**src/rtl/hazard_pkg.sv**
```systemverilog
// Shared constants and types for the pipeline hazard / forwarding controller.
package hazard_pkg;

  localparam int REG_AW_DEF = 5;

  typedef logic [1:0] fwd_sel_t;

  localparam fwd_sel_t FWD_RF  = 2'b00;
  localparam fwd_sel_t FWD_WB  = 2'b01;
  localparam fwd_sel_t FWD_MEM = 2'b10;

endpackage

```
**src/rtl/sat_counter.sv**
```systemverilog
// Saturating up-counter with synchronous clear (clear wins over increment).
module sat_counter #(
  parameter int W = 32
) (
  input  logic         clk,
  input  logic         rst_n,
  input  logic         clr,
  input  logic         inc,
  output logic [W-1:0] q
);

  // Count up on inc, hold at all-ones, clear on request.
  always_ff @(posedge clk or negedge rst_n) begin
    if (!rst_n) begin
      q <= '0;
    end else if (clr) begin
      q <= '0;
    end else if (inc && (q != '1)) begin
      q <= q + W'(1);
    end
  end

endmodule

```
**src/rtl/hazard_scoreboard.sv**
```systemverilog
// Hazard, stall and forwarding controller for the 5-stage pipeline, with a
// busy scoreboard for the multi-cycle multiply/divide unit.
// Optional stall performance counters are built when HAZARD_PERF_EN is defined;
// otherwise the counter ports read 0 and perf_clr is ignored.
module hazard_scoreboard
  import hazard_pkg::*;
#(
  parameter int REG_AW = REG_AW_DEF,
  parameter int MD_LAT = 4,
  parameter int CNT_W  = 32
) (
  input  logic              clk,
  input  logic              rst_n,
  input  logic [REG_AW-1:0] rs_d,
  input  logic [REG_AW-1:0] rt_d,
  input  logic              use_rs_d,
  input  logic              use_rt_d,
  input  logic              branch_d,
  input  logic              md_start_d,
  input  logic              md_read_d,
  input  logic [REG_AW-1:0] rs_e,
  input  logic [REG_AW-1:0] rt_e,
  input  logic [REG_AW-1:0] regaddr_e,
  input  logic              regwrite_e,
  input  logic              memtoreg_e,
  input  logic [REG_AW-1:0] regaddr_m,
  input  logic              regwrite_m,
  input  logic              memtoreg_m,
  input  logic [REG_AW-1:0] regaddr_w,
  input  logic              regwrite_w,
  input  logic              perf_clr,
  output logic              stall_pc,
  output logic              stall_decode,
  output logic              flush_exe,
  output logic              fwd_a_d,
  output logic              fwd_b_d,
  output fwd_sel_t          fwd_a_e,
  output fwd_sel_t          fwd_b_e,
  output logic              md_busy,
  output logic [CNT_W-1:0]  cnt_stall,
  output logic [CNT_W-1:0]  cnt_lw,
  output logic [CNT_W-1:0]  cnt_br,
  output logic [CNT_W-1:0]  cnt_md
);

  localparam int MD_W = 4;

  logic            src_e_hit;
  logic            src_m_hit;
  logic            lwstall;
  logic            brstall;
  logic            mdstall;
  logic            stall;
  logic [MD_W-1:0] md_cnt;

  // Register 0 is hardwired to zero, so it never carries a dependency.
  function automatic logic addr_hit(input logic [REG_AW-1:0] src,
                                    input logic [REG_AW-1:0] dst);
    return (src != '0) && (src == dst);
  endfunction

  // EXE operand selects: the younger MEM result wins over WB.
  always_comb begin
    fwd_a_e = FWD_RF;
    fwd_b_e = FWD_RF;
    if (regwrite_m && addr_hit(rs_e, regaddr_m)) begin
      fwd_a_e = FWD_MEM;
    end else if (regwrite_w && addr_hit(rs_e, regaddr_w)) begin
      fwd_a_e = FWD_WB;
    end
    if (regwrite_m && addr_hit(rt_e, regaddr_m)) begin
      fwd_b_e = FWD_MEM;
    end else if (regwrite_w && addr_hit(rt_e, regaddr_w)) begin
      fwd_b_e = FWD_WB;
    end
  end

  // DECODE dependency detection, branch forwarding and stall causes.
  always_comb begin
    src_e_hit = (use_rs_d && addr_hit(rs_d, regaddr_e)) ||
                (use_rt_d && addr_hit(rt_d, regaddr_e));
    src_m_hit = (use_rs_d && addr_hit(rs_d, regaddr_m)) ||
                (use_rt_d && addr_hit(rt_d, regaddr_m));
    // A load in MEM has no data yet, so it cannot feed the branch comparator.
    fwd_a_d   = use_rs_d && addr_hit(rs_d, regaddr_m) && regwrite_m && !memtoreg_m;
    fwd_b_d   = use_rt_d && addr_hit(rt_d, regaddr_m) && regwrite_m && !memtoreg_m;
    lwstall   = memtoreg_e && regwrite_e && src_e_hit;
    brstall   = branch_d && ((regwrite_e && src_e_hit) || (memtoreg_m && src_m_hit));
    mdstall   = (md_start_d || md_read_d) && (md_cnt != '0);
    stall     = lwstall || brstall || mdstall;
  end

  assign stall_pc     = stall;
  assign stall_decode = stall;
  assign flush_exe    = stall;
  assign md_busy      = (md_cnt != '0);

  generate
    if (MD_LAT == 0) begin : g_md_off
      assign md_cnt = '0;
    end else begin : g_md_on
      localparam logic [MD_W-1:0] LAT = MD_W'(MD_LAT);

      // Busy down-counter: loads on an accepted mult/div, then runs to zero.
      // A start while busy is itself stalled, so operations never overlap.
      always_ff @(posedge clk or negedge rst_n) begin
        if (!rst_n) begin
          md_cnt <= '0;
        end else if (md_start_d && !stall) begin
          md_cnt <= LAT;
        end else if (md_cnt != '0) begin
          md_cnt <= md_cnt - MD_W'(1);
        end
      end
    end
  endgenerate

`ifdef HAZARD_PERF_EN
  sat_counter #(.W(CNT_W)) u_cnt_stall (
    .clk   (clk),
    .rst_n (rst_n),
    .clr   (perf_clr),
    .inc   (stall),
    .q     (cnt_stall)
  );

  sat_counter #(.W(CNT_W)) u_cnt_lw (
    .clk   (clk),
    .rst_n (rst_n),
    .clr   (perf_clr),
    .inc   (lwstall),
    .q     (cnt_lw)
  );

  sat_counter #(.W(CNT_W)) u_cnt_br (
    .clk   (clk),
    .rst_n (rst_n),
    .clr   (perf_clr),
    .inc   (brstall),
    .q     (cnt_br)
  );

  sat_counter #(.W(CNT_W)) u_cnt_md (
    .clk   (clk),
    .rst_n (rst_n),
    .clr   (perf_clr),
    .inc   (mdstall),
    .q     (cnt_md)
  );
`else
  logic perf_clr_unused;

  assign perf_clr_unused = perf_clr;
  assign cnt_stall       = '0;
  assign cnt_lw          = '0;
  assign cnt_br          = '0;
  assign cnt_md          = '0;
`endif

endmodule

```
**config.mk**
```make
export PLATFORM = asap7
export DESIGN_NAME = hazard_scoreboard
export DESIGN_NICKNAME = d
export VERILOG_FILES = /design/src/rtl/hazard_pkg.sv /design/src/rtl/sat_counter.sv /design/src/rtl/hazard_scoreboard.sv
export SDC_FILE = /design/constraint.sdc
export NUM_CORES = 1
export LEC_CHECK = 0
export CAP_MARGIN = 10
export CORE_MARGIN = 1
export CORE_UTILIZATION = 55
export CORNER = WC
export CTS_CLUSTER_DIAMETER = 20
export DETAILED_ROUTE_END_ITERATION = 12
export DONT_BUFFER_PORTS = 1
export PLACE_DENSITY = 0.74
export SYNTH_ARGS = -nofsm -noshare
export SYNTH_HDL_FRONTEND = slang
export SYNTH_HIERARCHICAL = 1
export SYNTH_MINIMUM_KEEP_SIZE = 0
export SYNTH_SLANG_ARGS = --single-unit
export TNS_END_PERCENT = 20
```
**constraint.sdc**
```tcl
# times in ps, capacitances in fF
create_clock -name clk -period 370 [get_ports clk]
set_clock_uncertainty 15 [all_clocks]
set_input_delay 18.5 -clock clk [delete_from_list [all_inputs] [get_ports clk]]
set_output_delay 18.5 -clock clk [all_outputs]
set_load 1 [all_outputs]
```
After elaboration in Yosys (flattened, before gate mapping) --
Index checks and enable logic that the tools add are counted.
Storage, ports and cells: output and inout port bits 138, flip-flop bits (word level) 4, logic and storage cells 57, input port bits 48
Cells by class: muxes and demuxes 6, eq/ne operators 8, $add $sub $neg 1, reduce and logical (&&, ||, !) cells 41
Operators with widths (number):
- $eq A5 B5 Y1 | 8
- $logic_and A1 B1 Y1 | 27
- $reduce_bool A5 Y1 | 4
- $mux W4 | 2
- $logic_or A1 B1 Y1 | 6
- $mux W2 | 2
- $reduce_bool A4 Y1 | 1
- $sub A4 B1 Y4 const B | 1
- $logic_not A1 Y1 | 2
- $mux W1 | 2
- $reduce_bool A2 Y1 | 1

Logic depth before layout (Yosys ltp) --
Gate-level depths: netlist of the first run.
depth in word-level cells 12, mapped depth 6, gate-level depth less buffers 5

Worst setup path before layout of the first run --
OpenSTA, ideal clock, no wires.
kind flip-flop to output port, start point register md_cnt[0], end point output port stall_decode, arrival 304.2 ps, cell stages (with the launch flop) 6, path slack 32.3 ps, cell sequence DFFASRHQNx1 > AND3x1 > NAND2x1 > OA21x2 > AO21x2 > BUFx2
Between the ends: longest elaborated chain between the ends 3
Ends and longest elaborated chain:
- from (decl) | RTL line hazard_scoreboard.sv:54 | logic [MD_W-1:0] md_cnt;
- from (signal assigned) | RTL line hazard_scoreboard.sv:112 | md_cnt <= md_cnt - MD_W'(1);
- $reduce_bool A4 Y1
- net md_busy | RTL line hazard_scoreboard.sv:39 | output logic md_busy,
- $logic_and A1 B1 Y1 | RTL line hazard_scoreboard.sv:89 | mdstall = (md_start_d || md_read_d) && (md_cnt != '0);
- $logic_or A1 B1 Y1 | RTL line hazard_scoreboard.sv:90 | stall = lwstall || brstall || mdstall;
- to (decl) | RTL line hazard_scoreboard.sv:33 | output logic stall_decode,
The timed path passes the listed nets, and every way through them passes these cells.

Worst setup path in the final report of the first run --
Same ends and word-level chain as after synthesis.

==> results of run 1 <==
[through the flow]
| step | utilization | total power, mW | area (um^2) |
|---|---|---|---|
| final | 0.5423 | 0.08277 | 20.00 |
| after global routing | 0.5423 | 0.08703 | 20.00 |
| after CTS | 0.5387 | 0.07967 | 19.87 |
| after detailed placement | 0.5206 | 0.06599 | 19.20 |
| after global placement | 0.5206 | 0.06562 | 19.20 |
| after floorplan | - | 0.08317 | 27.40 |
[final timing paths]
check | from | end | slack, ps | depth (start not counted)
setup reg to reg | md_cnt[1] | md_cnt[2] | 61 | 5
hold reg to reg | md_cnt[3] | md_cnt[3] | 88 | 1
hold / removal | memtoreg_e | md_cnt[2] | 9 | 3
setup / recovery | md_cnt[0] | stall_decode | 20 | 4
min in group asynchronous | rst_n | md_cnt[1] | 16 | 4
max in group asynchronous | rst_n | md_cnt[3] | 307 | 4
[cell usage after synthesis (all sizes together)]
library cell / instances
OR5: 2
AND5: 4
NAND2: 1
DFFASRHQN: 4
AND4: 11
AO221: 1
AND3: 3
XNOR2: 40
OAI22: 1
INV: 3
TIEHI: 1
OR2: 1
AND2: 3
BUF: 130
AOI21: 1
NOR2: 3
OR4: 2
AO21: 2
AO22: 1
TIELO: 1
OA21: 3
[area by class of cell]
class / instances / area [um^2]
clock buffer: 3 / 0.2187
sequential: 4 / 1.516
inverter: 3 / 0.1312
multi-input combinational: 79 / 10.57
tap: 44 / 1.283
fill: 235 / 16.88
timing repair buffer: 7 / 0.5103
tie: 132 / 5.774
[worst register-to-register path: stages, from the launching register on]
cell and delay [ps]:
DFFASRHQNx1 101, AND3x2 52, NAND2x2 31, OAI22x1 24
BUFx2 34, AOI21x1 18
[per-layer routing]
| layer | vias up | wire length [um] | global-route usage |
|---|---|---|---|
| M5 | 0 | 86 | 0.06070 |
| M1 | 467 | - | - |
| M3 | 218 | 163 | 0.1332 |
| M2 | 558 | 88 | 0.09254 |
| M4 | 105 | 105 | 0.08166 |
| M7 | - | 0 | 0 |
| M6 | 0 | 0 | 0 |
[power breakdown]
part | switching (mW) | internal [mW] | total (mW)
clock | 0.00360 | 0.00633 | 0.00994
combinational | 0.0252 | 0.0295 | 0.0548
sequential | 0.00310 | 0.0149 | 0.0180
[cell families after synthesis]
logic type | count (synthesis)
other | 2
AOI/OAI and AO/OA | 9
xor gates and xnor gates | 40
and+or+nand+nor | 30
buffers and inverters | 133
DFF | 4
[what timing repair did]
item / 4_1_cts / 5_1_grt
cloned: 0 / 0
gates resized for setup: 1 / 1
hold buffers: 6 / 0
setup buffers: 0 / 1
endpoints found under the setup margin: 3 / 3
pin swaps: 0 / 0
hold endpoints to repair: 5 / 0
==> results.ini, run 1 <==
[detailed_routing]
vias = 1348
via_per_inst = 4.956
finalWirelength_um = 443
drt-wirelength-per-cell_um = 1.629
dr.first_iter.drc_count = 1
drc = 0
first_pass_iters = 2
antenna_left = 0

[cells_and_area]
drive_gt1_frac = 0.2807
final_nets = 278
areaGrowthSynthToFinish_pct = -7.859
reg.largest.list = md_cnt: 4 flops
largest_reg_flops = 4
stdcell_count = 272
n_antenna_cell = 0
final_common_cell = TIELOx1
regMostFlops = md_cnt
layout_common_cells = TIELOx1, XNOR2x2, BUFx2

[yosys]
synth_comb_area_leader = buffers and inverters
ys_types = 23
syn_inst = 218
yosys.area_share.simple = 0.1404
synth.area.top_cells = BUFx2, XNOR2x2, DFFASRHQNx1
synth-xor-area-share = 0.2955
yosys.area_share.adder = 0
synth_seq_cells = 4
yosys.area.top_type = BUFx2
synth_top_area_frac = 0.4365
netlist_area_um2 = 21.71
synth_compound_area_frac = 0.04768
yosys_warnings = 32
avgSynthCellArea_um2 = 0.09959
synth_seq_area_share = 0.06985

[power_and_ir_drop]
power.density_nw_per_um2 = 4138
leakagePower_nw = 133.1
irDropWorstVdd_mv = 1.278

[setup_path]
crit_path_top_delay_cell = DFFASRHQNx1
critPathLaunchType = register
slowest_delay_ps = 94
path_class = reg2out
crit_chain = AND3x2 -> NAND2x2 -> OA21x2 -> AO21x2
critPathMaxFanout = 5
cp_num_buf_inv = 0
worstPathRequired_ps = 337
end_kind = output port
arrival_ps = 317
cpLargestDelayFamily = flip-flops

[clocking]
cts_buffers = 3
clock-sinks = 4
worstSkewPairLatency_ps = 49
cts_tree = built
root_buffer = BUFx2
h-tree-depth = 1
cts.reportedPaths.clkPinSlew_ps = 14
clockBufferDepth = 2

[timing]
hold_viol = 0
slew_violations = 0
holdWs_ps = 8.975
rsz0062_at_grt = no
relSlewSlack = 0.7791
min_period_over_period = 0.9465
tns_ps = 0
clock.fmax_ghz = 2.855
worst_slew_pin_slew_ps = 70.69
period_needed_ps = 350.2
setup_viol = 0
setup_ws_ps = 19.79

[floorplanning]
die_w_um = 8.282
die_area_um2 = 68.59
ioPinCount = 186
core_um2 = 36.89
initial_utilization = 0.5886
die_y_um = 8.282
rows = 22

[placed_design]
io_buffers = 0
gp_congestion = 0.5368
dpl.hpwl_um = 426
preCtsSetupSlack_ps = 47.33
dp_cells = 262

[grt]
grt-ovfl-total = 0
grt_pass1_wl_um = 634
grt_pass1_vias = 1513
gr-usage-all-layers = 0.07312
grt_start_max_net_pins = 6

[outcome]
run_status = finished, final reports clean

[flow_run]
drv_cap = 0

[worst_hold_path]
hold_class = in2reg

(Power assumes the default switching activity.)
==> run 2, diff against run 1 <==
--- a/config.mk
+++ b/config.mk
@@ -6,6 +6,7 @@
 export NUM_CORES = 1
 export LEC_CHECK = 0
 export CAP_MARGIN = 10
+export CORE_ASPECT_RATIO = 0.7
 export CORE_MARGIN = 1
 export CORE_UTILIZATION = 55
 export CORNER = WC
==> run 2 against run 1 <==
  * Non-clock buffer count unchanged
  * Global-route usage down 0.17 points
  * Sequential power down 3%
  * Flip-flop and latch count unchanged
  * Via count down 0.96%
  * Sequential share of layout area up 0.067 points
  * Utilization down 2.4 points
  * Setup slack better by 0.60 ps
  * Clock-buffer cell count unchanged
  * Total power up 0.60%
  * Die area up 0.59%
  * Critical path type unchanged
  * Critical endpoint unchanged
==> results.ini, run 2 (same netlist as run 1, synthesis figures left out) <==
[timing]
tns_ps = 0
clock.fmax_ghz = 2.860
slew_violations = 0
setup_viol = 0
min_period_over_period = 0.9449
hold_viol = 0
relSlewSlack = 0.7786
setup_ws_ps = 20.39
period_needed_ps = 349.6
holdWs_ps = 7.789
rsz0062_at_grt = no
worst_slew_pin_slew_ps = 70.83

[clocking]
h-tree-depth = 1
cts_tree = built
worstSkewPairLatency_ps = 50
clockBufferDepth = 2
root_buffer = BUFx2
clock-sinks = 4
cts_buffers = 3
cts.reportedPaths.clkPinSlew_ps = 15

[cells_and_area]
reg.largest.list = md_cnt: 4 flops
regMostFlops = md_cnt
n_fill_cell = 229
stdcell_count = 266
final_common_cell = TIELOx1
layout_common_cells = TIELOx1, XNOR2x2, BUFx2
final_nets = 278
drive_gt1_frac = 0.2807
largest_reg_flops = 4
final_area_um2 = 19.83
final_util = 0.5187
areaGrowthSynthToFinish_pct = -8.665
n_antenna_cell = 0

[detailed_routing]
finalWirelength_um = 462
first_pass_iters = 2
drc = 0
antenna_left = 0
vias = 1335
drt-wirelength-per-cell_um = 1.737
via_per_inst = 5.019
dr.first_iter.drc_count = 17

[grt]
grt_pass1_wl_um = 622
grt_start_max_net_pins = 6
grt-ovfl-total = 0
gr-usage-all-layers = 0.07143
grt_pass1_vias = 1451

[floorplanning]
rows = 19
die_y_um = 7.256
core_um2 = 38.23
initial_utilization = 0.5679
die_area_um2 = 69.00
ioPinCount = 186
die_w_um = 9.509

[worst_hold_path]
hold_class = in2reg

[setup_path]
critPathMaxFanout = 5
arrival_ps = 316
rrSetupSlack_ps = 62
path_class = reg2out
worstPathRequired_ps = 337
r2r_cells = 5
timing.rr.end = md_cnt[2]
critPathLaunchType = register
timing.rr.start = md_cnt[1]
endpoint = stall_decode
end_kind = output port
startpoint = md_cnt[1]

[placed_design]
placed_cell_area_um2 = 19.03
gp_congestion = 0.5413
dp_cells = 256
preCtsSetupSlack_ps = 46.96
io_buffers = 0
dpl.hpwl_um = 440.4

[power_and_ir_drop]
power.density_nw_per_um2 = 4199
leakagePower_nw = 133.1
total_power_mw = 0.08327
irDropWorstVdd_mv = 1.820

[flow_run]
drv_cap = 0

[outcome]
run_status = finished, final reports clean

-- run 2: critical path, cell delays in order (launching register included) --
cell and delay [ps]:
DFFASRHQNx1 94, AND3x2 64, NAND2x2 28, OA21x2 32, AO21x2 47
-- run 2: per-layer routing --
| layer | GRT usage | vias up | routed length (um) |
|---|---|---|---|
| M2 | 0.1121 | 577 | 115 |
| M7 | 0 | - | 0 |
| M3 | 0.09609 | 205 | 134 |
| M6 | 0 | 0 | 0 |
| M5 | 0.06854 | 0 | 76 |
| M1 | - | 467 | - |
| M4 | 0.09195 | 86 | 135 |
-- run 2: how the worst min path moves through the flow --
stage	slack, ps	cells after the start	to	from
floorplan	-25	0	md_cnt[0]	rst_n
global placement	-25	0	md_cnt[0]	rst_n
detailed placement	-25	0	md_cnt[0]	rst_n
CTS	7	3	md_cnt[2]	memtoreg_e
global route	9	3	md_cnt[2]	memtoreg_e
finish	8	3	md_cnt[2]	memtoreg_e
-- run 2: power by group --
| part | switching (mW) | internal, mW |
|---|---|---|
| Combinational | 0.0259 | 0.0295 |
| Sequential | 0.00260 | 0.0149 |
| Clock | 0.00389 | 0.00634 |
| Total | 0.0324 | 0.0508 |
-- run 2: timing repair --
item | in CTS | in global routing
hold buffers | 6 | 0
endpoints found under the hold margin | 5 | 0
setup buffers | 0 | 1
gates resized for setup | 1 | 1
setup endpoints to repair | 3 | 3
-- run 2: final cells by class --
class,instances,area [um^2],area share
Clock buffer,3,0.2187,0.01103
Inverter,3,0.1312,0.006618
Timing Repair Buffer,7,0.5103,0.02574
Tap cell,38,1.108,0.05588
Multi-Input combinational cell,79,10.57,0.5331
Sequential cell,4,1.516,0.07647
Tie cell,132,5.774,0.2912
==> run 3, diff against run 2 <==
==> constraint.sdc (replaced) <==
# times in ps, capacitances in fF
create_clock -name clk -period 440 [get_ports clk]
set_clock_uncertainty 15 [all_clocks]
set_input_delay 22 -clock clk [delete_from_list [all_inputs] [get_ports clk]]
set_output_delay 22 -clock clk [all_outputs]
set_load 1 [all_outputs]
==> run 3 against run 2 <==
  * First-iteration DRC count decreased by 82%
  * Clock power is 16% lower
  * Cell count shrank 0.38%
  * Wire length is 0.43% higher
  * Total power down 18%
  * Flip-flop and latch count stayed put
  * Hold slack gained 5.0 ps
  * Non-clock buffer count shrank 1
  * Via count rose by 0.67%
  * Die area did not move
  * Critical path depth unchanged
  * Setup slack gained 34 ps
  * Critical path type unchanged
  * Critical endpoint unchanged
==> results.ini, run 3 (same netlist as run 1, synthesis figures left out) <==
[worst_hold_path]
worstHoldEndpoint = md_cnt[2]
worstHoldStart = memtoreg_e
hold_path_depth = 3
hold_class = in2reg

[cells_and_area]
largest_reg_flops = 4
n_fill_cell = 227
stdcell_count = 265
reg.largest.list = md_cnt: 4 flops
layout_common_cells = TIELOx1, XNOR2x2, BUFx2
areaGrowthSynthToFinish_pct = -9.337
n_antenna_cell = 0
final_nets = 277
final_common_cell = TIELOx1
multiInputGateArea_um2 = 10.50
regMostFlops = md_cnt
drive_gt1_frac = 0.2687
seq_area_um2 = 1.516

[setup_path]
crit_chain = AND3x1 -> NAND2x1 -> OA21x2 -> AO21x2
r2r_cells = 5
critPathLaunchType = register
timing.rr.end = md_cnt[2]
end_kind = output port
critPathMaxFanout = 5
path_class = reg2out
worstPathRequired_ps = 403
timing.rr.start = md_cnt[0]
arrival_ps = 348
slowest_delay_ps = 99
crit_path_top_delay_cell = DFFASRHQNx1
startpoint = md_cnt[0]
rrSetupSlack_ps = 97

[floorplanning]
ioPinCount = 186
rows = 19
die_area_um2 = 69.00
die_w_um = 9.509
core_um2 = 38.23
initial_utilization = 0.5679
die_y_um = 7.256

[detailed_routing]
drc = 0
drt-wirelength-per-cell_um = 1.751
first_pass_iters = 2
vias = 1344
antenna_left = 0
finalWirelength_um = 464
via_per_inst = 5.072
dr.first_iter.drc_count = 3

[grt]
grt-ovfl-total = 0
grt_pass1_vias = 1425
grt_start_max_net_pins = 6
grt_pass1_wl_um = 634
gr-usage-all-layers = 0.07325

[power_and_ir_drop]
power.density_nw_per_um2 = 3458
leakagePower_nw = 130.9
irDropWorstVdd_mv = 1.458

[clocking]
cts_tree = built
cts.reportedPaths.clkPinSlew_ps = 15
root_buffer = BUFx2
worstSkewPairLatency_ps = 50
h-tree-depth = 1
cts_buffers = 3
clock-sinks = 4
post_cts_resized = 0
cts_setup_buffers = 0
hold_buffers = 6
clockBufferDepth = 2

[timing]
setup_ws_ps = 54.78
setup_viol = 0
period_needed_ps = 385.2
tns_ps = 0
relSlewSlack = 0.7611
min_period_over_period = 0.8755
hold_viol = 0
worst_slew_pin_slew_ps = 76.44
rsz0062_at_grt = no
clock.fmax_ghz = 2.596
slew_violations = 0

[placed_design]
dpl.hpwl_um = 435.5
preCtsSetupSlack_ps = 112.2
dp_cells = 256
io_buffers = 0
gp_congestion = 0.5409

[flow_run]
drv_cap = 0

[outcome]
run_status = finished, final reports clean

==> run 3: cell count changes in the layout (fill, tap and decap cells not counted) <==
cell	previous run	this run
AND3x1	2	3
BUFx2	10	9
NAND2x1	0	1
AND3x2	1	0
NAND2x2	1	0
==> run 3: through the flow <==
| step | util | power [mW] | hold WS (ps) | area (um^2) |
|---|---|---|---|---|
| 2_1_floorplan | - | 0.07001 | -21.25 | 27.40 |
| 5_1_grt | 0.5149 | 0.07151 | 11.90 | 19.68 |
| 3_5_place_dp | 0.4977 | 0.05565 | -21.16 | 19.03 |
| 6_report | 0.5149 | 0.06807 | 12.79 | 19.68 |
| 3_3_place_gp | 0.4977 | 0.05538 | -21.15 | 19.03 |
| 4_1_cts | 0.5149 | 0.06656 | 10.79 | 19.68 |
==> run 3: how the worst max path moves through the flow <==
stage          slack [ps]            to
2_1_floorplan          99  stall_decode
3_3_place_gp          115  stall_decode
3_5_place_dp          112  stall_decode
4_1_cts                58  stall_decode
5_1_grt                41      stall_pc
6_report               55  stall_decode
==> run 3: worst max-delay path: cells and delay by family (launching register included) <==
| family | cells | cell delay [ps] |
|---|---|---|
| compound gates | 2 | 85 |
| simple gates | 2 | 113 |
| flops | 1 | 99 |
==> run 3: layout make-up <==
| class | instances | area share |
|---|---|---|
| Clock buffer | 3 | 0.01111 |
| Inverter | 3 | 0.006667 |
| Multi-Input combinational cell | 79 | 0.5333 |
| Sequential cell | 4 | 0.07704 |
| Tap cell | 38 | 0.05630 |
| Tie cell | 132 | 0.2933 |
| Timing Repair Buffer | 6 | 0.02222 |
==> run 3: routing by layer <==
metal	vias to the layer above	GRT usage	wire [um]
M7	-	0	0
M6	0	0	0
M4	87	0.08894	133
M5	0	0.07768	85
M3	213	0.08740	123
M2	579	0.1261	122
M1	465	-	-
==> run 3: report_power, final <==
part | leakage, nW | internal (mW) | switching, mW | total [mW]
registers | 8.88 | 0.0125 | 0.00287 | 0.0154
logic | 119 | 0.0233 | 0.0207 | 0.0442
clock network | 2.83 | 0.00533 | 0.00319 | 0.00852
total | 131 | 0.0412 | 0.0268 | 0.0681
